File: config.mk
export PLATFORM = asap7
export DESIGN_NAME = if_prefetch
export DESIGN_NICKNAME = d
export VERILOG_FILES = /design/src/rtl/if_prefetch.sv
export SDC_FILE = /design/constraint.sdc
export NUM_CORES = 1
export LEC_CHECK = 0
export ABC_AREA = 1
export BUFFER_PORTS_ARGS = -buffer_cell BUFx2_ASAP7_75t_R
export CAP_MARGIN = 20
export CORE_MARGIN = 0.5
export CORE_UTILIZATION = 54
export CORNER = WC
export DETAILED_ROUTE_END_ITERATION = 7
export GPL_TIMING_DRIVEN = 0
export HOLD_SLACK_MARGIN = 8.0
export MAX_ROUTING_LAYER = M5
export PLACE_DENSITY = 0.78
export SYNTH_ARGS = -nofsm -noshare
export SYNTH_HDL_FRONTEND = slang
export SYNTH_SLANG_ARGS = --single-unit
File: constraint.sdc
# times in ps, capacitances in fF
create_clock -name clk -period 570 [get_ports clk]
set_input_delay 85.5 -clock clk [delete_from_list [all_inputs] [get_ports clk]]
set_output_delay 85.5 -clock clk [all_outputs]
set_load 1 [all_outputs]
File: src/rtl/if_prefetch.sv
// Instruction-fetch stage with a DEPTH-entry prefetch queue.
// Sequential fetch over req/ack with wait states; redirects flush the queue and restart at jpc.
module if_prefetch #(
    parameter logic [31:0] RESET_PC = 32'h8000_0000,
    parameter int          DEPTH    = 4
) (
    input  logic                       clk,
    input  logic                       rst,
    input  logic [31:0]                jpc,
    input  logic                       if_pc_jump,
    input  logic                       if_bubble,
    output logic                       im_req,
    output logic [31:0]                im_addr,
    input  logic                       im_ack,
    input  logic [31:0]                im_data,
    output logic                       ins_valid,
    output logic [31:0]                ins,
    output logic [31:0]                ins_pc,
    output logic [31:0]                npc,
    output logic [$clog2(DEPTH+1)-1:0] count
);

    localparam int PW = $clog2(DEPTH);
    localparam int CW = $clog2(DEPTH + 1);

    typedef enum logic [1:0] {
        S_IDLE,
        S_REQ,
        S_DROP
    } state_t;

    state_t          state, state_nx;
    logic [31:0]     addr_nx;
    logic [31:0]     target_pc, target_nx;
    logic [31:0]     hold_pc;
    logic [PW-1:0]   rd_ptr, wr_ptr;
    logic [CW-1:0]   cnt_nx;
    logic [31:0]     pc_q  [DEPTH];
    logic [31:0]     ins_q [DEPTH];
    logic            hs, waiting, push, pop, space;

    assign hs      = im_req & im_ack;
    assign waiting = im_req & ~im_ack;
    assign push    = hs & (state != S_DROP) & ~if_pc_jump;
    assign pop     = ins_valid & ~if_bubble & ~if_pc_jump;

    always_comb begin
        cnt_nx = count;
        if (if_pc_jump) begin
            cnt_nx = '0;
        end else begin
            case ({push, pop})
                2'b10:   cnt_nx = count + CW'(1);
                2'b01:   cnt_nx = count - CW'(1);
                default: cnt_nx = count;
            endcase
        end
    end

    assign space = (cnt_nx < CW'(DEPTH));

    always_comb begin
        state_nx  = state;
        addr_nx   = im_addr;
        target_nx = target_pc;
        if (if_pc_jump) begin
            // A waiting request cannot be withdrawn: let it finish and discard its data.
            if (waiting) begin
                state_nx  = S_DROP;
                target_nx = jpc;
            end else begin
                state_nx = S_REQ;
                addr_nx  = jpc;
            end
        end else begin
            case (state)
                S_IDLE: begin
                    if (space) state_nx = S_REQ;
                end
                S_REQ: begin
                    if (im_ack) begin
                        addr_nx  = im_addr + 32'd4;
                        state_nx = space ? S_REQ : S_IDLE;
                    end
                end
                S_DROP: begin
                    if (im_ack) begin
                        addr_nx  = target_pc;
                        state_nx = S_REQ;
                    end
                end
                default: state_nx = S_IDLE;
            endcase
        end
    end

    always_ff @(posedge clk) begin
        if (rst) begin
            state     <= S_IDLE;
            im_req    <= 1'b0;
            im_addr   <= RESET_PC;
            target_pc <= RESET_PC;
        end else begin
            state     <= state_nx;
            im_req    <= (state_nx != S_IDLE);
            im_addr   <= addr_nx;
            target_pc <= target_nx;
        end
    end

    always_ff @(posedge clk) begin
        if (rst || if_pc_jump) begin
            rd_ptr <= '0;
            wr_ptr <= '0;
            count  <= '0;
        end else begin
            count <= cnt_nx;
            if (push) wr_ptr <= wr_ptr + PW'(1);
            if (pop)  rd_ptr <= rd_ptr + PW'(1);
        end
    end

    always_ff @(posedge clk) begin
        if (push) begin
            pc_q[wr_ptr]  <= im_addr;
            ins_q[wr_ptr] <= im_data;
        end
    end

    // Keeps ins_pc/npc meaningful while the queue is empty.
    always_ff @(posedge clk) begin
        if (rst)             hold_pc <= RESET_PC;
        else if (if_pc_jump) hold_pc <= jpc;
        else if (pop)        hold_pc <= pc_q[rd_ptr];
    end

    assign ins_valid = (count != '0);
    assign ins       = ins_valid ? ins_q[rd_ptr] : '0;
    assign ins_pc    = ins_valid ? pc_q[rd_ptr] : hold_pc;
    assign npc       = ins_pc + 32'd4;

endmodule

---- Word level (Yosys, flattened, before mapping) ----
Memories as Yosys holds them, arrays and structs flattened. A register that Yosys moved wholly into a read port is not among the register bits.
Cells that the tools add are included.
W data, S select, Z words.
word-level totals
  memories ................................ 2
  output and inout port bits .............. 133
  input port bits ......................... 69
  register bits after elaboration ......... 106
  word-level logic and storage cells ...... 66
  memory bits (writable) .................. 256
memories
  name   depth  width  rd ports  clocked after memory_dff  wr ports  line  text
  ins_q  4      32     1         1                         1         39    logic [31:0] ins_q [DEPTH];
  pc_q   4      32     1         1                         1         38    logic [31:0] pc_q [DEPTH];
operators by class
  add/sub/neg operators ................... 6
  equal/unequal tests ..................... 8
  mux-type cells .......................... 24
  reductions and logical operators ........ 8
  $lt $le $gt $ge ......................... 1
  bitwise gates (word level) .............. 9
operators by type and width
  kind                     count
  $mux W32                 8
  $add A32 B3 Y32 const B  2
  $pmux W32 S2             1
  $mux W2                  9
  $and A1 B1 Y1            6
  $ne A3 B3 Y1 const B     2
  $pmux W2 S3              1
  $pmux W3 S2              1
  $reduce_bool A3 Y1       2
  $add A2 B1 Y2 const B    2
  $eq A2 B1 Y1 const B     2
  $eq A2 B2 Y1 const B     2
  $ne A2 B2 Y1 const B     2
  $reduce_and A4 Y1        1
  $reduce_bool A2 Y1       2
  $add A3 B1 Y3 const B    1
  $lt A3 B3 Y1 const B     1
  $mux W1                  3
  $mux W3                  1
  $not A1 Y1               3
  $sub A3 B1 Y3 const B    1
  $logic_not A2 Y1         1
  $reduce_and A2 Y1        1
  $logic_or A1 B1 Y1       1

---- Logic depth before layout (Yosys ltp) ----
Gate-level depths: netlist of the first run.
  depth in word-level cells ............... 12
  gate-level depth with buffers ........... 14
  gate-level depth less buffers ........... 12

---- Worst setup path after synthesis of the first run ----
OpenSTA, ideal clock, no wires.
  kind .................................... reg2out
  from .................................... register (tool-made name)
  to ...................................... output port npc[31]
  path buffers ............................ 3
  setup slack ............................. -35.3 ps
  required time ........................... 484.5 ps
  arrival ................................. 519.8 ps
  cell stages (with the launch flop) ...... 13
  cells stage by stage .................... DFFHQNx1 BUFx3 BUFx3 BUFx2 OAI21x1 OAI22x1 AO21x1 NOR2x1 NAND2x1 NOR2x1 AND3x1 NAND2x1 XOR2x2
RTL lines
  item              line  text
  end: declaration  19    output logic [31:0] npc,

==> impl_results.md, run 1 <==
* M2 Use GR at 34.8%
* Initial DRC Count at between 400 and 500
* FFs w/ async S/R, synth at 0%
* R2R Path End: ins_q[1][18]
* Top Ports at just over 200
* Clk root buf: BUFx8
* Core Region at 490 um2
* Drt wl/cell at between 2 and 2.5 um
* Hold Slack at roughly 17 ps
* N_diodes at 0
* Synth warn at 1
* Post-route ant nets at 0
* Non-filler instance count after layout at 2626
* Result of the run: finished with violations
* Fill cells at 2471
* Failing checks: negative setup slack
* Setup TNS at -8460 ps
* Area post-placement at roughly 290 um2
* WP data arrival at 700 ps
* Most used DFF post-synth: DFFHQNx1
* CTS tree: built
* Skew final at ~14 ps
* Slew HR at around 59%
* Mapped Cells at between 2000 and 2500
* Final nets at 2518
* DRC Markers at 0
* Final worst-path setup slack at -216 ps
* Place WS at -152 ps
* Reg clk slew, reported paths at approximately 24 ps
* Synth cell types at just over 40
* Worst hold path type: in -> reg
* Busiest grt layer: M2
* Global-route wire length before repair at just under 10 mm
* Die outline width at roughly 23 um
* Final setup violation count at 85
* Final Util at a little over three fifths
* Share of the synthesized area in the top cell type at between 30% and 40%
* Worst EP required at between 400 and 500 ps
* M3 Resource Use GR at a little over 30%
* Largest net degree at the start of global routing at 24
* GRT Util Overall at a little under a fifth
* Initial DRT Pass Iterations at 4
* Worst setup SP type: flop
* Share of cells above drive strength 1 at between 30 and 40%
* Sink Count at 364
* Cell Area, Synth at ~270 um2
* Drt total wl at roughly 6.5 mm
* Largest area contributor in the netlist: DFFHQNx1
* R2R setup slack at 6 ps
* TritonCTS buffer count at 21
* Minimum clock period at approximately 800 ps
* Largest fanout on the critical path at 7
* Hold Crit Endpoint: target_pc[25]
* GRT overflow at 0
* Synth Net Count at 2172
* Clock Latency Late Sink at roughly 130 ps
* Reg2reg start: state[1]
* Area grow syn2layout at 15.9%
* Vias at ~20000
* Critical Setup Path Class: reg -> out
* Peak supply drop at between 2000 and 3000 uV
* Initial core utilization at a little over half
* Max-Cap Viols at 0
* Die Ht at 23.2 um
* Gpl congestion at 0.647
* # H-tree levels at 1
* Lkg Pwr at 4220 nW
* Critical Path Sink Type: output port
* Number of global-route vias before repair at 18500
* Pwr/cell area at roughly 4800 nW/um2
* Final Hold Viols at 0
* Mean Syn Cell Area at around 0.13 um2
* Fin area at ~310 um2
* Tightest Pin Transition at between 100 and 150 ps
* Fmax at approximately 1300 MHz
* Sequential area share after synthesis at 39.9%
* DR vias/cell at around 7.6
* Worst-case clock buffer depth at 3
* Port Buffers at 200
* Reg2Reg Depth at 12
* Placed cell count at between 2000 and 2500
* Ranking of synthesized cells by area: DFFHQNx1, AO21x1, NOR2x1
* Hold Crit Depth at 3
* Hold Path Origin: jpc[25]
* Rows at between 80 and 90
* M4 usage in global routing at between 2 and 2.5%
* RSZ-0062 raised after global routing: yes
* HPWL Detailed at just under 5 mm
* Tot Pwr at roughly 1.5 mW
* Period utilization at 138%
* Die area at ~540 um2
* Fin. max-slew vios at 0
* Synthesis-stage register bit count at about 360
-- where the power goes --
part           switching (mW)  internal [mW]
Clock                   0.204          0.237
Sequential             0.0430          0.685
Combinational           0.146          0.163
Total                   0.393           1.08
-- kinds of logic after synthesis --
logic type / share of synthesized area (%)
AOI/OAI and AO/OA: 30.7
xor gates and xnor gates: 1.45
buffers and inverters: 7.58
DFF: 39.9
and+or+nand+nor: 20.4
-- cell type report --
type	count	area (um2)	share of cell area [%]
clock buffers	35	8.35	2.71
inverters	116	5.38	1.74
multi-input cells	1445	141	45.7
well taps	164	4.78	1.55
clock inverters	1	0.0729	0.0236
plain buffers	178	17.6	5.70
flip-flops and latches	364	106	34.4
repair buffers	323	25.3	8.20
-- registers in the layout (all words and copies together), names as in the netlist, named ones only --
register and count:
hold_pc 32, im_addr 32, count 3, ins_q 128
state 2, target_pc 32, wr_ptr 2, pc_q 128
im_req 1, rd_ptr 2
-- worst max-delay path, cell delays in order (launching register included) --
cell      delay, ps
DFFHQNx1        100
BUFx6f           46
BUFx6f           30
OAI21x1          16
OAI22x1          37
AOI21x1          38
NAND3x2          41
NOR2x2           33
NAND3x2          55
BUFx2            52
INVx1            21
AO21x1           35
OA21x2           27
BUFx2            30
-- layout by cell type (no fill, tap or decap), drive strengths merged --
master    n
AND2     51
AND3     53
AO21    499
AO22      4
AO221     1
AO32      1
AOI21    94
AOI211    1
AOI22     1
AOI221   11
BUF     536
DFFHQN  364
INV     117
NAND2    76
NAND3     4
NOR2    391
NOR3      5
OA21     83
OA211    23
OA22      3
OAI21    69
OAI22    28
OR2       3
OR3      14
OR4       5
OR5       1
XNOR2     4
XOR2     20
-- per-layer routing --
metal | part of all wire (%) | wire [um]
M2 | 37 | 2400
M3 | 50 | 3250
M4 | 11 | 695
M5 | 2.3 | 149
M6 | 0 | 0
M7 | 0 | 0
-- what timing repair did --
item	4_1_cts	5_1_grt
pin swaps	49	42
endpoints found under the hold margin	140	0
gates resized for setup	98	47
setup endpoints to repair	354	355
setup buffers	59	15
hold buffers	44	0
gates cloned	6	0
-- worst max path at each step --
| stage | slack, ps | cells after the start | endpoint |
|---|---|---|---|
| 2_1_floorplan | -21 | 12 | npc[31] |
| 3_3_place_gp | -150 | 12 | npc[18] |
| 3_5_place_dp | -152 | 12 | npc[18] |
| 4_1_cts | -214 | 14 | npc[25] |
| 5_1_grt | -231 | 13 | npc[16] |
| 6_report | -216 | 13 | npc[16] |
-- cell usage after synthesis (2+ instances only) --
| cell | count |
|---|---|
| AO21x1 | 499 |
| NOR2x1 | 389 |
| DFFHQNx1 | 364 |
| BUFx2 | 135 |
| INVx1 | 109 |
| AOI21x1 | 94 |
| OA21x2 | 83 |
| NAND2x1 | 72 |
| OAI21x1 | 69 |
| AND3x1 | 52 |
| AND2x2 | 50 |
| BUFx3 | 28 |
| OAI22x1 | 28 |
| OA211x2 | 23 |
| XOR2x2 | 19 |
| OR3x1 | 14 |
| AOI221x1 | 11 |
| BUFx6f | 10 |
| INVx2 | 5 |
| NOR3x1 | 5 |
| OR4x1 | 5 |
| AO22x1 | 4 |
| BUFx12f | 4 |
| NAND2x2 | 4 |
| XNOR2x2 | 4 |
| OA22x2 | 3 |
| OR2x2 | 3 |
| NAND3x1 | 2 |
| NAND3x2 | 2 |
| NOR2x2 | 2 |
Power figures use the tool's default switching activity.
==> inputs of run 2 (changes only) <==
- BUFFER_PORTS_ARGS: -buffer_cell BUFx2_ASAP7_75t_R -> -buffer_cell BUFx4_ASAP7_75t_R
==> run 2 against run 1 <==
Compared with the run above: the flow still finishes with violations (negative setup slack); clock power rose by 2%; die area did not move; cell area rose by 3.2%; core utilization rose by 2.0 points; critical path depth rose by 1; clock skew fell by 1.0 ps; worst setup slack got worse by 19 ps; critical path type unchanged; largest cell class unchanged.
==> impl_results.md, run 2 (synthesis results as in run 1) <==
* Largest net degree at the start of global routing at 24 (unchanged)
* Final worst-path setup slack at -235 ps (-19.3 ps)
* Wire length on M2 at 2.39 mm (-0.37%)
* Reg clk slew, reported paths at 24 ps (about the same)
* DR vias/cell at 7.68 (+0.88%)
* Post-route ant nets at 0 (unchanged)
* Port Buffers at 200 (unchanged)
* Worst-case clock buffer depth at 3 (unchanged)
* Tightest Pin Transition at 129 ps (-1.62 ps)
* Minimum clock period at 805 ps (+19.3 ps)
* R2R setup slack at 7 ps (about the same)
* GRT overflow at 0 (unchanged)
* Lkg Pwr at 4600 nW (+9.0%)
* Area grow syn2layout at 19.6%
* Peak supply drop at 2180 uV (-16%)
* N_diodes at 0 (unchanged)
* M3 wire length at 3.28 mm (+0.86%)
* Critical Setup Path Class: reg -> out
* Die area at 538 um2 (unchanged)
* Clock Latency Late Sink at 133 ps (about the same)
* WP data arrival at 719 ps (+19 ps)
* Sink Count at 364 (unchanged)
* Final nets at 2524 (+0.24%)
* Share of cells above drive strength 1 at 31.7% (+0.65 points)
* Critical Path Sink Type: output port
* Initial core utilization at 54.3% (unchanged)
* Crit path largest cell delay at 100 ps (about the same)
* Worst setup SP type: flop
* Vias at 20200 (+1.1%)
* Hold Slack at 19.0 ps (+1.88 ps)
* CP bufs+invs at 5 (unchanged)
* Max-Cap Viols at 0 (unchanged)
* Rows at 82 (unchanged)
* Top Ports at 202 (unchanged)
* Core Region at 490 um2 (unchanged)
* GRT Util Overall at 18.7% (+0.048 points)
* Die Ht at 23.2 um (unchanged)
* Skew final at 13.2 ps (-1.02 ps)
* RSZ-0062 raised after global routing: yes
* Clk root buf: BUFx8
* Tot Pwr at 1.52 mW (+2.4%)
* Period utilization at 141% (+3.4 points)
* Commonest non-fill, non-tap cell in the layout: AO21x1
* Worst hold path type: in -> reg
* Slew HR at 59.7% (+0.51 points)
* Pwr/cell area at 4770 nW/um2 (-0.78%)
* Critical path's slowest cell: DFFHQNx1
* Crit path max-delay family: simple AND/OR/NAND/NOR gates
* Final Hold Viols at 0 (unchanged)
* M4 wire length at 700 um (+0.72%)
* Failing checks: negative setup slack
* Initial DRT Pass Iterations at 4 (unchanged)
* Fill cells at 2456 (-0.61%)
* Drt total wl at 6.53 mm (+0.48%)
* Place WS at -152 ps (+0.0930 ps)
* Die outline width at 23.2 um (unchanged)
* Fin. max-slew vios at 0 (unchanged)
* TritonCTS buffer count at 21 (unchanged)
* Cell Chain, Critical Path: INVx2 -> BUFx12f -> BUFx12f -> NOR2x2 -> OAI22x1 -> AOI21x1 -> NAND2x1 -> NOR2x1 -> NAND3x2 -> NOR2x2 -> BUFx6f -> NAND2x2 -> XOR2x1 -> BUFx4f
* Largest fanout on the critical path at 6 (-1)
* CTS tree: built
* Gpl congestion at 0.626 (-3.1%)
* Global-route wire length before repair at 9.90 mm (+0.27%)
* Top Registers: ins_q x128, pc_q x128
* # H-tree levels at 1 (unchanged)
* Worst EP required at 485 ps (about the same)
* Commonest cells after routing, fill and taps aside: AO21x1, NOR2x1, DFFHQNx1, BUFx2, BUFx4
* Number of global-route vias before repair at 18500 (-0.022%)
* HPWL Detailed at 4.81 mm (+0.19%)
* Initial DRC Count at 367 (-14%)
* Drt wl/cell at 2.48 um (+0.25%)
* Result of the run: finished with violations
* Final setup violation count at 96 (+13%)
* Fmax at 1240 MHz (-2.4%)
* DRC Markers at 0 (unchanged)
[run 2: repair_timing]
item	CTS	global route
hold buffers	44	0
hold endpoints to repair	140	0
cloned	4	1
endpoints found under the setup margin	365	354
resized for setup	174	82
pin swaps	53	58
setup buffers	54	29
[run 2: cell type report]
class                           instances  area (um2)  area share (%)
Multi-Input combinational cell       1445         142            44.5
Clock buffer                           33        8.47            2.66
Clock inverter                          3       0.321           0.101
Inverter                              116        5.47            1.72
Tap cell                              164        4.78            1.50
Timing Repair Buffer                  330        33.2            10.4
Buffer                                177        18.3            5.76
Sequential cell                       364         106            33.3
[run 2: worst paths after layout]
check | from | endpoint | depth (start not counted)
max | flop | npc[25] | 14
min reg2reg | target_pc[16] | target_pc[16] | 1
min | im_ack | im_req | 4
max reg2reg | state[1] | pc_q[1][22] | 12
[run 2: per-stage QoR]
step | std cells | utilization (%) | setup TNS (ps) | instance area [um2]
2_1_floorplan | 2103 | - | -145 | 267
3_3_place_gp | 2467 | 59.6 | -10570 | 292
3_5_place_dp | 2467 | 59.6 | -11509 | 292
4_1_cts | 2604 | 64.0 | -9429 | 314
5_1_grt | 2632 | 64.9 | -11908 | 318
6_report | 2632 | 64.9 | -9951 | 318
[run 2: power breakdown]
part	total (mW)	internal (mW)	switching, mW	leakage [nW]
Clock	0.452	0.245	0.207	186
Sequential	0.729	0.685	0.0433	1130
Combinational	0.335	0.184	0.148	3280
[run 2: worst min-delay path, delay by kind of cell]
| kind | cells | cell delay, ps |
|---|---|---|
| compound gates | 3 | 52 |
| buf+inv | 1 | 34 |
[run 2: per-layer routing]
layer	global-route usage, %	vias up	part of all wire [%]
M7	-	-	0
M6	-	0	0
M5	2.18	0	2.4
M4	2.91	152	11
M3	30.6	1372	50
M2	34.0	11000	37
M1	-	7716	-
